This run uses the ASAP7 PDK with modified .lib files. The gates' delay, capacitance and power values were changed, so the results differ from those of the original ASAP7. The other PDK files (.lef, .gds, wire RC) are unchanged.

===== src/rtl/lsf_input_sequencer.sv =====
// Frames hit-extraction output into LSF windows: one ROI word, up to MAX_HITS hits, then an EOF pulse
// carrying the forwarded-hit count. Enforces the hit cap, a collect timeout and a post-EOF holdoff.
module lsf_input_sequencer #(
  parameter int SLC_W       = 32,
  parameter int HIT_W       = 40,
  parameter int MAX_HITS    = 32,
  parameter int WIN_TIMEOUT = 256,
  parameter int HOLDOFF     = 8
) (
  input  logic             clock,
  input  logic             reset,
  input  logic [SLC_W-1:0] i_slc,
  input  logic             i_slc_valid,
  input  logic [HIT_W-1:0] i_hit,
  input  logic             i_hit_valid,
  input  logic             i_window_done,
  output logic [SLC_W-1:0] o_roi,
  output logic             o_roi_we,
  output logic [HIT_W-1:0] o_mdt_hit,
  output logic             o_mdt_hit_we,
  output logic             o_eof,
  output logic [9:0]       o_histogram_accumulation_count,
  output logic             o_busy,
  output logic             o_slc_drop,
  output logic [15:0]      o_hit_drop_cnt
);
  localparam int TMO_W = $clog2(WIN_TIMEOUT);
  localparam int HLD_W = $clog2(HOLDOFF + 1);
  localparam logic [TMO_W-1:0] TMO_LAST = TMO_W'(WIN_TIMEOUT - 1);
  localparam logic [HLD_W-1:0] HLD_LAST = HLD_W'(HOLDOFF);
  localparam logic [9:0]       HIT_CAP  = 10'(MAX_HITS);

  typedef enum logic [1:0] {S_IDLE, S_COLLECT, S_EOF, S_HOLD} state_t;

  state_t           state_q, state_d;
  logic [9:0]       hit_cnt_q, hit_cnt_d;
  logic [TMO_W-1:0] tmo_q, tmo_d;
  logic [HLD_W-1:0] hold_q, hold_d;
  logic [SLC_W-1:0] roi_q, roi_d;
  logic             roi_we_q, roi_we_d;
  logic [HIT_W-1:0] hit_q, hit_d;
  logic             hit_we_q, hit_we_d;
  logic             eof_q, eof_d;
  logic [9:0]       acc_q, acc_d;
  logic             slc_drop_q, slc_drop_d;
  logic [15:0]      drop_cnt_q, drop_cnt_d;
  logic             hit_drop;

  always_ff @(posedge clock) begin
    if (reset) begin
      state_q    <= S_IDLE;
      hit_cnt_q  <= '0;
      tmo_q      <= '0;
      hold_q     <= '0;
      roi_q      <= '0;
      roi_we_q   <= 1'b0;
      hit_q      <= '0;
      hit_we_q   <= 1'b0;
      eof_q      <= 1'b0;
      acc_q      <= '0;
      slc_drop_q <= 1'b0;
      drop_cnt_q <= '0;
    end else begin
      state_q    <= state_d;
      hit_cnt_q  <= hit_cnt_d;
      tmo_q      <= tmo_d;
      hold_q     <= hold_d;
      roi_q      <= roi_d;
      roi_we_q   <= roi_we_d;
      hit_q      <= hit_d;
      hit_we_q   <= hit_we_d;
      eof_q      <= eof_d;
      acc_q      <= acc_d;
      slc_drop_q <= slc_drop_d;
      drop_cnt_q <= drop_cnt_d;
    end
  end

  always_comb begin
    state_d    = state_q;
    hit_cnt_d  = hit_cnt_q;
    tmo_d      = tmo_q;
    hold_d     = hold_q;
    roi_d      = roi_q;
    roi_we_d   = 1'b0;
    hit_d      = hit_q;
    hit_we_d   = 1'b0;
    eof_d      = 1'b0;
    acc_d      = acc_q;
    slc_drop_d = 1'b0;
    hit_drop   = 1'b0;
    case (state_q)
      S_IDLE: begin
        // a hit arriving alongside the SLC precedes the window, so it is dropped
        hit_drop = i_hit_valid;
        if (i_slc_valid) begin
          roi_d     = i_slc;
          roi_we_d  = 1'b1;
          hit_cnt_d = '0;
          tmo_d     = '0;
          state_d   = S_COLLECT;
        end
      end
      S_COLLECT: begin
        slc_drop_d = i_slc_valid;
        tmo_d      = tmo_q + TMO_W'(1);
        if (i_hit_valid) begin
          if (hit_cnt_q < HIT_CAP) begin
            hit_d     = i_hit;
            hit_we_d  = 1'b1;
            hit_cnt_d = hit_cnt_q + 10'd1;
          end else begin
            hit_drop = 1'b1;
          end
        end
        if (i_window_done || tmo_q == TMO_LAST) state_d = S_EOF;
      end
      S_EOF: begin
        slc_drop_d = i_slc_valid;
        hit_drop   = i_hit_valid;
        eof_d      = 1'b1;
        acc_d      = hit_cnt_q;
        hold_d     = '0;
        state_d    = S_HOLD;
      end
      default: begin
        slc_drop_d = i_slc_valid;
        hit_drop   = i_hit_valid;
        if (hold_q == HLD_LAST) state_d = S_IDLE;
        else                    hold_d  = hold_q + HLD_W'(1);
      end
    endcase
    drop_cnt_d = drop_cnt_q;
    if (hit_drop && drop_cnt_q != 16'hFFFF) drop_cnt_d = drop_cnt_q + 16'd1;
  end

  assign o_roi                          = roi_q;
  assign o_roi_we                       = roi_we_q;
  assign o_mdt_hit                      = hit_q;
  assign o_mdt_hit_we                   = hit_we_q;
  assign o_eof                          = eof_q;
  assign o_histogram_accumulation_count = acc_q;
  assign o_busy                         = (state_q != S_IDLE);
  assign o_slc_drop                     = slc_drop_q;
  assign o_hit_drop_cnt                 = drop_cnt_q;
endmodule


===== config.mk =====
export PLATFORM = asap7
export DESIGN_NAME = lsf_input_sequencer
export DESIGN_NICKNAME = d
export VERILOG_FILES = /design/src/rtl/lsf_input_sequencer.sv
export SDC_FILE = /design/constraint.sdc
export NUM_CORES = 1
export LEC_CHECK = 0
export BUFFER_PORTS_ARGS = -buffer_cell BUFx2_ASAP7_75t_R
export CAP_MARGIN = 10
export CORE_MARGIN = 1
export CORE_UTILIZATION = 50
export CORNER = TC
export CTS_BUF_LIST = BUFx4_ASAP7_75t_R BUFx8_ASAP7_75t_R BUFx16f_ASAP7_75t_R
export CTS_CLUSTER_SIZE = 30
export DETAILED_ROUTE_END_ITERATION = 7
export PLACE_DENSITY = 0.81
export SLEW_MARGIN = 10
export SYNTH_ARGS = -nofsm -noshare
export SYNTH_HDL_FRONTEND = slang
export SYNTH_SLANG_ARGS = --single-unit
export TC_NLDM_LIB_FILES = /design/modified/asap7sc7p5t_AO_RVT_TT_nldm_211120.lib /design/modified/asap7sc7p5t_INVBUF_RVT_TT_nldm_220122.lib /design/modified/asap7sc7p5t_OA_RVT_TT_nldm_211120.lib /design/modified/asap7sc7p5t_SIMPLE_RVT_TT_nldm_211120.lib /design/modified/asap7sc7p5t_SEQ_RVT_TT_nldm_220123.lib

===== constraint.sdc =====
# times in ps, capacitances in fF
create_clock -name clock -period 380 [get_ports clock]
set_input_delay 76 -clock clock [delete_from_list [all_inputs] [get_ports clock]]
set_output_delay 76 -clock clock [all_outputs]
set_load 3 [all_outputs]

===== asap7_excerpts/config.mk =====
# Some lines of asap7/config.mk
# A value set with ?= is a default, which the design's own settings replace.
export DONT_USE_CELLS          = *x1p*_ASAP7* *xp*_ASAP7*
export DONT_USE_CELLS          += SDF* ICG*
export IO_PLACER_H             ?= M4
export IO_PLACER_V             ?= M5
export MIN_ROUTING_LAYER       ?= M2
export MIN_CLK_ROUTING_LAYER   ?= M4
export MAX_ROUTING_LAYER       ?= M7

===== asap7_excerpts/tech.lef =====
# Some lines of asap7/lef/asap7_tech_1x_201209.lef
LAYER M2
  TYPE ROUTING ;
  DIRECTION HORIZONTAL ;
  WIDTH 0.018 ;
  PITCH 0.045 0.036 ;
END M2
LAYER M3
  TYPE ROUTING ;
  DIRECTION VERTICAL ;
  PITCH 0.036 ;
  WIDTH 0.018 ;
END M3
LAYER M4
  TYPE ROUTING ;
  DIRECTION HORIZONTAL ;
  PITCH 0.048 ;
  WIDTH 0.024 ;
END M4
LAYER M5
  TYPE ROUTING ;
  DIRECTION VERTICAL ;
  PITCH 0.048 ;
  WIDTH 0.024 ;
END M5
LAYER M6
  TYPE ROUTING ;
  DIRECTION HORIZONTAL ;
  PITCH 0.064 ;
  WIDTH 0.032 ;
END M6
LAYER M7
  TYPE ROUTING ;
  DIRECTION VERTICAL ;
  PITCH 0.064 ;
  WIDTH 0.032 ;
  TYPE ROUTING ;
  DIRECTION VERTICAL ;
END M7
# Some lines of asap7/lef/asap7sc7p5t_28_R_1x_220121a.lef
SITE asap7sc7p5t
  CLASS CORE ;
  SIZE 0.054 BY 0.270 ;
END asap7sc7p5t

===== asap7_excerpts/setRC.tcl =====
# Some lines of asap7/setRC.tcl
# Resistance in kohm and capacitance in fF, per um of wire. Final timing uses extracted values instead.
set_layer_rc -layer M2 -resistance 4.62311E-02 -capacitance 1.84542E-01
set_layer_rc -layer M3 -resistance 3.63251E-02 -capacitance 1.53955E-01
set_layer_rc -layer M4 -resistance 2.03083E-02 -capacitance 1.89434E-01
set_layer_rc -layer M5 -resistance 1.93005E-02 -capacitance 1.71593E-01
set_layer_rc -layer M6 -resistance 1.18619E-02 -capacitance 1.76146E-01
set_layer_rc -layer M7 -resistance 1.25311E-02 -capacitance 1.47030E-01
set_wire_rc -signal -resistance 3.23151E-02 -capacitance 1.73323E-01
set_wire_rc -clock -resistance 5.13971E-02 -capacitance 1.44549E-01

===== asap7_excerpts/modified/cells.lib =====
/* modified .lib (not the original values) */
/* An excerpt, not the whole library; the values are the modified ones that the flow read. Cells:
   for some kinds of gate, the type with the most instances after synthesis. It also covers part of
   the worst setup path after synthesis. Delay tables are given for some arcs of that path, cut to
   the rows and columns near its slews and loads. Of an arc's conditions, only those that set its
   delay on the path are kept. Further tables are examples, with their first few index points only.
   All files have the units and conditions of the first. Everything else is left out. */
/* /design/modified/asap7sc7p5t_AO_RVT_TT_nldm_211120.lib (modified) */
library (asap7sc7p5t_AO_RVT_TT_nldm_211120) {
  delay_model : table_lookup;
  capacitive_load_unit (1,ff);
  leakage_power_unit : "1pW";
  time_unit : "1ps";
  voltage_unit : "1V";
  nom_voltage : 0.7;
  lu_table_template (delay_template_7x7_x1) {
    variable_1 : input_net_transition;
    variable_2 : total_output_net_capacitance;
  }
  cell (AO21x1_ASAP7_75t_R) {
    area : 0.08748;
    leakage_power () {
      value : 152.88;
    }
    pin (Y) {
      direction : output;
      function : "(A1 * A2) + (B)";
      timing () {
        related_pin : "B";
        timing_sense : positive_unate;
        timing_type : combinational;
        when : "(!A1 * A2)";
        cell_fall (delay_template_7x7_x1) {
          index_1 ("5, 10");
          index_2 ("1.44, 2.88");
          values ( \
            "18.1345, 22.1372", \
            "19.0835, 23.0838" \
          );
        }
      }
    }
    pin (A1) {
      direction : input;
      capacitance : 0.394778;
    }
    pin (A2) {
      direction : input;
      capacitance : 0.404714;
    }
    pin (B) {
      direction : input;
      capacitance : 0.405223;
    }
  }
}
/* /design/modified/asap7sc7p5t_INVBUF_RVT_TT_nldm_220122.lib (modified) */
library (asap7sc7p5t_INVBUF_RVT_TT_nldm_211120) {
  lu_table_template (delay_template_7x7_x1) {
    variable_1 : input_net_transition;
    variable_2 : total_output_net_capacitance;
  }
  power_lut_template (power_template_7x7_x1) {
    variable_1 : input_transition_time;
    variable_2 : total_output_net_capacitance;
  }
  cell (BUFx2_ASAP7_75t_R) {
    area : 0.0729;
    leakage_power () {
      value : 252.388;
    }
    pin (Y) {
      direction : output;
      function : "A";
      internal_power () {
        related_pin : "A";
        rise_power (power_template_7x7_x1) {
          index_1 ("5, 10");
          index_2 ("1.44, 2.88");
          values ( \
            "0.184221, 0.19303", \
            "0.180357, 0.188435" \
          );
        }
      }
    }
    pin (A) {
      direction : input;
      capacitance : 0.544965;
    }
  }
  cell (BUFx6f_ASAP7_75t_R) {
    area : 0.1458;
    pin (Y) {
      direction : output;
      function : "A";
      timing () {
        related_pin : "A";
        timing_sense : positive_unate;
        timing_type : combinational;
        cell_rise (delay_template_7x7_x1) {
          index_1 ("10, 20");
          index_2 ("2.88, 5.76, 11.52");
          values ( \
            "15.5989, 17.8946, 21.9402", \
            "18.7392, 21.0256, 25.0544" \
          );
        }
      }
    }
    pin (A) {
      direction : input;
      capacitance : 1.22693;
    }
  }
  cell (INVx1_ASAP7_75t_R) {
    area : 0.04374;
    leakage_power () {
      value : 55.7631;
    }
    pin (Y) {
      direction : output;
      function : "!A";
      timing () {
        related_pin : "A";
        timing_sense : negative_unate;
        timing_type : combinational;
        cell_fall (delay_template_7x7_x1) {
          index_1 ("5, 10");
          index_2 ("0.72, 1.44");
          values ( \
            "5.04435, 7.05282", \
            "6.47894, 8.53406" \
          );
        }
      }
    }
    pin (A) {
      direction : input;
      capacitance : 0.607529;
    }
  }
}
/* /design/modified/asap7sc7p5t_OA_RVT_TT_nldm_211120.lib (modified) */
library (asap7sc7p5t_OA_RVT_TT_nldm_211120) {
  lu_table_template (delay_template_7x7_x1) {
    variable_1 : input_net_transition;
    variable_2 : total_output_net_capacitance;
  }
  power_lut_template (power_template_7x7_x1) {
    variable_1 : input_transition_time;
    variable_2 : total_output_net_capacitance;
  }
  cell (OA211x2_ASAP7_75t_R) {
    area : 0.11664;
    leakage_power () {
      value : 304.216;
    }
    pin (Y) {
      direction : output;
      function : "(A1 * B * C) + (A2 * B * C)";
      internal_power () {
        related_pin : "C";
        when : "(!A1 * A2 * B)";
        rise_power (power_template_7x7_x1) {
          index_1 ("5, 10");
          index_2 ("1.44, 2.88, 5.76");
          values ( \
            "0.173328, 0.179022, 0.186296", \
            "0.171513, 0.177335, 0.185108" \
          );
        }
      }
    }
    pin (A1) {
      direction : input;
      capacitance : 0.336783;
    }
    pin (A2) {
      direction : input;
      capacitance : 0.356667;
    }
    pin (B) {
      direction : input;
      capacitance : 0.27173;
    }
    pin (C) {
      direction : input;
      capacitance : 0.279073;
    }
  }
  cell (OAI21x1_ASAP7_75t_R) {
    area : 0.11664;
    pin (Y) {
      direction : output;
      function : "(!A1 * !A2) + (!B)";
      timing () {
        related_pin : "A2";
        timing_sense : negative_unate;
        timing_type : combinational;
        cell_rise (delay_template_7x7_x1) {
          index_1 ("10, 20");
          index_2 ("0.72, 1.44, 2.88");
          values ( \
            "11.574, 14.3896, 19.9814", \
            "14.0167, 17.0366, 22.6275" \
          );
        }
      }
    }
    pin (A1) {
      direction : input;
      capacitance : 0.767556;
    }
    pin (A2) {
      direction : input;
      capacitance : 0.657223;
    }
    pin (B) {
      direction : input;
      capacitance : 0.862976;
    }
  }
}
/* /design/modified/asap7sc7p5t_SIMPLE_RVT_TT_nldm_211120.lib (modified) */
library (asap7sc7p5t_SIMPLE_RVT_TT_nldm_211120) {
  lu_table_template (delay_template_7x7_x1) {
    variable_1 : input_net_transition;
    variable_2 : total_output_net_capacitance;
  }
  cell (AND3x1_ASAP7_75t_R) {
    area : 0.08748;
    leakage_power () {
      value : 226.71;
    }
    pin (Y) {
      direction : output;
      function : "(A * B * C)";
      timing () {
        related_pin : "A";
        timing_sense : positive_unate;
        timing_type : combinational;
        cell_rise (delay_template_7x7_x1) {
          index_1 ("5, 10, 20");
          index_2 ("0.72, 1.44, 2.88");
          values ( \
            "14.018, 16.4388, 20.5787", \
            "14.8474, 17.2984, 21.3907", \
            "16.6817, 19.0622, 23.1949" \
          );
        }
      }
    }
    pin (A) {
      direction : input;
      capacitance : 0.542575;
    }
    pin (B) {
      direction : input;
      capacitance : 0.508774;
    }
    pin (C) {
      direction : input;
      capacitance : 0.508107;
    }
  }
  cell (NAND2x1_ASAP7_75t_R) {
    area : 0.08748;
    leakage_power () {
      value : 176.085;
    }
    pin (Y) {
      direction : output;
      function : "(!A) + (!B)";
      timing () {
        related_pin : "A";
        timing_sense : negative_unate;
        timing_type : combinational;
        cell_rise (delay_template_7x7_x1) {
          index_1 ("5, 10");
          index_2 ("0.72, 1.44");
          values ( \
            "7.78283, 10.006", \
            "9.06937, 11.3655" \
          );
        }
      }
    }
    pin (A) {
      direction : input;
      capacitance : 0.881263;
    }
    pin (B) {
      direction : input;
      capacitance : 0.881395;
    }
  }
  cell (NOR2x1_ASAP7_75t_R) {
    area : 0.08748;
    leakage_power () {
      value : 125.556;
    }
    pin (Y) {
      direction : output;
      function : "(!A * !B)";
      timing () {
        related_pin : "A";
        timing_sense : negative_unate;
        timing_type : combinational;
        cell_rise (delay_template_7x7_x1) {
          index_1 ("5, 10, 20");
          index_2 ("0.72, 1.44");
          values ( \
            "8.35653, 10.8827", \
            "9.71036, 12.2565", \
            "11.8598, 14.693" \
          );
        }
      }
    }
    pin (A) {
      direction : input;
      capacitance : 0.781061;
    }
    pin (B) {
      direction : input;
      capacitance : 0.7934;
    }
  }
  cell (OR2x2_ASAP7_75t_R) {
    area : 0.08748;
    leakage_power () {
      value : 228.283;
    }
    pin (Y) {
      direction : output;
      function : "(A) + (B)";
    }
    pin (A) {
      direction : input;
      capacitance : 0.46618;
    }
    pin (B) {
      direction : input;
      capacitance : 0.479103;
    }
  }
  cell (OR4x2_ASAP7_75t_R) {
    area : 0.11664;
    pin (Y) {
      direction : output;
      function : "(A) + (B) + (C) + (D)";
      timing () {
        related_pin : "D";
        timing_sense : positive_unate;
        timing_type : combinational;
        cell_fall (delay_template_7x7_x1) {
          index_1 ("5, 10, 20, 40");
          index_2 ("2.88, 5.76");
          values ( \
            "34.5967, 39.7053", \
            "35.329, 40.4417", \
            "36.6033, 41.7257", \
            "38.9319, 44.0372" \
          );
        }
      }
    }
    pin (A) {
      direction : input;
      capacitance : 0.546712;
    }
    pin (B) {
      direction : input;
      capacitance : 0.507451;
    }
    pin (C) {
      direction : input;
      capacitance : 0.504458;
    }
    pin (D) {
      direction : input;
      capacitance : 0.520479;
    }
  }
  cell (XNOR2x2_ASAP7_75t_R) {
    area : 0.16038;
    leakage_power () {
      value : 260.191;
    }
    pin (Y) {
      direction : output;
      function : "(A * B) + (!A * !B)";
      timing () {
        related_pin : "A";
        timing_sense : positive_unate;
        timing_type : combinational;
        when : "B";
        cell_rise (delay_template_7x7_x1) {
          index_1 ("5, 10");
          index_2 ("1.44, 2.88");
          values ( \
            "14.9705, 17.4971", \
            "15.7599, 18.286" \
          );
        }
      }
    }
    pin (A) {
      direction : input;
      capacitance : 0.885116;
    }
    pin (B) {
      direction : input;
      capacitance : 0.855717;
    }
  }
}
/* /design/modified/asap7sc7p5t_SEQ_RVT_TT_nldm_220123.lib (modified) */
library (asap7sc7p5t_SEQ_RVT_TT_nldm_220123) {
  lu_table_template (delay_template_7x7) {
    variable_1 : input_net_transition;
    variable_2 : total_output_net_capacitance;
  }
  power_lut_template (passive_power_template_7x1) {
    variable_1 : input_transition_time;
  }
  cell (DFFHQNx1_ASAP7_75t_R) {
    area : 0.2916;
    leakage_power () {
      value : 443.392;
    }
    pin (QN) {
      direction : output;
      function : "IQN";
      timing () {
        related_pin : "CLK";
        timing_sense : non_unate;
        timing_type : rising_edge;
        cell_rise (delay_template_7x7) {
          index_1 ("5, 10, 20");
          index_2 ("0.72, 1.44, 2.88");
          values ( \
            "24.8494, 27.432, 31.6383", \
            "25.764, 28.3495, 32.5567", \
            "27.4909, 30.0772, 34.2839" \
          );
        }
      }
    }
    pin (CLK) {
      direction : input;
      capacitance : 0.375041;
      internal_power () {
        when : "(!D * !QN)";
        fall_power (passive_power_template_7x1) {
          index_1 ("5, 10");
          values ( \
            "0.499238, 0.496252" \
          );
        }
      }
    }
    pin (D) {
      direction : input;
      capacitance : 0.441469;
    }
    ff (IQN,IQNN) {
      clocked_on : "CLK";
      next_state : "!D";
    }
  }
}

Results with the modified .lib:
== Cells and area after synthesis, for the excerpt's cell types ==
{| class="wikitable"
|+ Cells by type
! library cell !! count !! total area (um2)
|-
| DFFHQNx1 || 126 || 36.742
|-
| INVx1 || 118 || 5.161
|-
| BUFx2 || 101 || 7.363
|-
| OA211x2 || 75 || 8.748
|-
| NAND2x1 || 51 || 4.461
|-
| OR2x2 || 37 || 3.237
|-
| AND3x1 || 22 || 1.925
|-
| NOR2x1 || 18 || 1.575
|-
| OAI21x1 || 8 || 0.933
|-
| XNOR2x2 || 6 || 0.962
|-
| AO21x1 || 4 || 0.350
|-
| OR4x2 || 3 || 0.350
|-
| BUFx6f || 2 || 0.292
|-
| other types (17) || 79 || 8.500
|-
| total || 650 || 80.598
|}

== Cell delays on the worst setup path before layout ==
Ideal clock, no wire load.

* Path type: input port to flip-flop
* Input arrival: 76.0 ps

{| class="wikitable"
|+ Arc by arc
! library cell !! pins !! edges !! input slew (ps) !! load capacitance (fF) !! cell delay (ps) !! arrival at the output (ps)
|-
| INVx1 || A->Y || rise->fall || 0.0 || 0.41 || 2.8 || 78.8
|-
| AO21x1 || B->Y || fall->fall || 3.1 || 1.53 || 18.0 || 96.8
|-
| OR4x2 || D->Y || fall->fall || 11.5 || 3.44 || 36.5 || 133.3
|-
| OAI21x1 || A2->Y || fall->rise || 17.0 || 0.27 || 11.4 || 144.7
|-
| OA211x2 || B->Y || rise->rise || 12.6 || 1.23 || 27.9 || 172.6
|-
| BUFx6f || A->Y || rise->rise || 13.3 || 0.44 || 14.7 || 187.3
|}

* Arrival: 187.3 ps
* Required time: 374.1 ps
* Setup slack: 186.8 ps

Results with the modified .lib:
==> flow_metrics.env <==
export IMPL_final_cells=847
export IMPL_synth_comb_area_leader="simple AND/OR/NAND/NOR gates"
export IMPL_crit_arrival_ps=188
export IMPL_rsz0062_at_grt="no"
export IMPL_cts_buffers=17
export IMPL_setup_viol=0
export IMPL_worst_slew_pin_slew_ps=153
export IMPL_drv_cap=0
export IMPL_crit_required_ps=304
export IMPL_critical_path_startpoint_type="register"
export IMPL_synth_cell_types=30
export IMPL_critPathCaptureType="output pin"
export IMPL_timing_setup_tns_ps=0
export IMPL_cts_tree="built"
export IMPL_synth_compound_area_share=0.160
export IMPL_die_h_um=14.7
export IMPL_m2Wirelength_um=582
export IMPL_maxSlewViolCount=0
export IMPL_gr_total_overflow=0
export IMPL_rr_worst_depth=5
export IMPL_ff_latch_area_um2=36.7
export IMPL_cp_max_fo=11
export IMPL_synth_fp_nets=727
export IMPL_grt_pass1_vias=5296
export IMPL_drt_wl_total_um=1530
export IMPL_multi_input_area_um2=30.4
export IMPL_fin_nets=819
export IMPL_synth_xor_area_frac=0.0179
export IMPL_clk_latency_ps=100
export IMPL_skew_ps=5.87
export IMPL_ios=180
export IMPL_final_hold_violation_count=0
export IMPL_drtIter0Drc=187
export IMPL_port_buffers=179
export IMPL_place_ws_ps=143
export IMPL_viasPerCell=6.37
export IMPL_wl_m3_um=659
export IMPL_antenna_cells=0
export IMPL_postSynthAreaPerCell_um2=0.124
export IMPL_slew_limit_headroom=0.523
export IMPL_vias=5398
export IMPL_area_delta_synth_final_pct=17.9
export IMPL_yosysWarnings=1
export IMPL_netlist_instances=650
export IMPL_htreeDepth=4
export IMPL_grt_max_degree=79
export IMPL_die_area_um2=216
export IMPL_max_freq_ghz=3.79
export IMPL_wl_m4_um=188
export IMPL_period_needed_ps=264
export IMPL_path_class="register to output pin"
export IMPL_dp_cells=814
export IMPL_wl_per_cell_um=1.80
export IMPL_fill_cells=798
export IMPL_ant_nets=0
export IMPL_grt_pass1_wl_um=2440
export IMPL_synthAdderAreaFrac=0
export IMPL_peakVddDrop_mv=3.18
export IMPL_hold_class="input port to register"
export IMPL_yosysSeqAreaShare=0.456
export IMPL_drive_above_1_share=0.481
export IMPL_root_buffer="BUFx4"
export IMPL_cts_setup_buffers=0
export IMPL_clockBufferDepth=2
export IMPL_synth_simple_area_share=0.198
export IMPL_p_total_mw=1.10
export IMPL_gp_congestion=0.556
export IMPL_dr_pass1_iters=3
export IMPL_core_area_um2=157
export IMPL_die_x_um=14.7
export IMPL_netlist_area_um2=80.6
export IMPL_rows=46
export IMPL_clock_sinks=126
export IMPL_grt_usage=0.0878
export IMPL_drc=0
export IMPL_clk_pin_slew_ps=12
export IMPL_fin_crit_sh=0.694
export IMPL_power_density_nw_per_um2=11600
export IMPL_leakagePower_nw=161
export IMPL_start_util=0.514
export IMPL_whs_path_depth=2
export IMPL_fin_ws_ps=116
export IMPL_status="complete, no violations"
export IMPL_dp_hpwl_um=1120
export IMPL_ys_seq_elements=126
==> layout by cell type, fill, tap and decap left out, types with 2 or more instances in the layout <==
| cell | n |
|---|---|
| OR4x1 | 10 |
| AND3x1 | 22 |
| INVx2 | 6 |
| NOR2x1 | 18 |
| OR4x2 | 3 |
| XOR2x2 | 3 |
| DFFHQNx1 | 126 |
| OA211x2 | 75 |
| AO21x1 | 4 |
| INVx3 | 4 |
| AND2x2 | 9 |
| INVx1 | 118 |
| OAI22x1 | 9 |
| AND4x1 | 2 |
| XNOR2x2 | 6 |
| OR2x2 | 37 |
| OAI21x1 | 8 |
| BUFx16f | 16 |
| NAND2x1 | 51 |
| BUFx2 | 180 |
| OR3x1 | 20 |
| INVx4 | 2 |
| BUFx8 | 2 |
| BUFx4 | 3 |
| BUFx3 | 2 |
| OA21x2 | 10 |
==> metrics by stage <==
stage	utilization	hold WS, ps	cell area [µm²]
after floorplan	-	27.8	80.6
after global placement	0.564	28.9	88.4
after detailed placement	0.564	29.0	88.4
after CTS	0.606	6.15	95.1
after global routing	0.606	6.72	95.1
final	0.606	8.59	95.1
==> worst paths after layout <==
path / to / slack (ps) / start
worst max-delay path: o_busy / 116 / state_q[1]
worst max register to register: o_mdt_hit[9] / 137 / state_q[0]
worst min-delay path: tmo_q[1] / 9 / reset
worst min register to register: o_histogram_accumulation_count[7] / 28 / hit_cnt_q[7]
==> registers in the layout, indices dropped and copies added (netlist names) <==
signal,cells
hit_cnt_q,10
hold_q,4
o_eof,1
o_histogram_accumulation_count,10
o_hit_drop_cnt,16
o_mdt_hit,40
o_mdt_hit_we,1
o_roi,32
o_roi_we,1
o_slc_drop,1
state_q,2
tmo_q,8
==> Yosys cell counts <==
master,instances,area [µm²]
AO21x1,4,0.350
OR4x1,10,1.02
AND3x1,22,1.92
OR5x2,1,0.131
OAI22x1,9,1.31
BUFx3,7,0.612
OR5x1,1,0.117
AND4x1,2,0.204
BUFx2,101,7.36
OA21x2,10,1.02
OAI21x1,8,0.933
XNOR2x2,6,0.962
NAND2x1,51,4.46
XOR2x2,3,0.481
AOI211x1,1,0.175
AOI21x1,1,0.117
NOR2x1,18,1.57
INVx2,1,0.0583
AO22x1,1,0.131
OR3x1,20,1.75
BUFx6f,2,0.292
OR2x2,37,3.24
AND2x2,9,0.787
INVx1,118,5.16
NAND3x2,1,0.292
DFFHQNx1,126,36.7
OA22x2,1,0.146
NAND2x2,1,0.146
OA211x2,75,8.75
OR4x2,3,0.350
==> cell families after synthesis <==
| logic type | count (synthesis) |
|---|---|
| flip-flops | 126 |
| AO/OA/AOI/OAI | 110 |
| AND/OR/NAND/NOR | 176 |
| buffers and inverters | 229 |
| XOR/XNOR | 9 |
==> final cells by class <==
class | count | share of cell area
inverter | 119 | 0.0549
tap | 92 | 0.0282
clock inverter | 11 | 0.00798
timing repair buffer | 183 | 0.142
clock buffer | 21 | 0.0609
multi-input combinational | 295 | 0.319
sequential | 126 | 0.387
==> per-layer routing <==
layer / track usage / vias to the layer above / part of all wire
M7: 0 / - / 0
M6: 0 / 0 / 0
M5: 0.0407 / 0 / 0.063
M4: 0.0421 / 111 / 0.12
M3: 0.156 / 343 / 0.43
M2: 0.196 / 2753 / 0.38
M1: - / 2191 / -
==> worst max-delay path, stage by stage, from the launching register on <==
cell	delay (ps)
DFFHQNx1	45
NAND2x2	18
BUFx2	24
==> timing repair <==
action,CTS,global route
endpoints found under the hold margin,1,0
hold buffers,1,0
resized for setup,0,0
==> power breakdown <==
group | internal, mW | total [mW] | leakage [nW] | switching, mW
Sequential | 0.382 | 0.398 | 54.1 | 0.0162
Clock | 0.354 | 0.520 | 17.5 | 0.166
Combinational | 0.0966 | 0.182 | 89.4 | 0.0856
Total | 0.832 | 1.10 | 161 | 0.268
(Power assumes the default switching activity.)
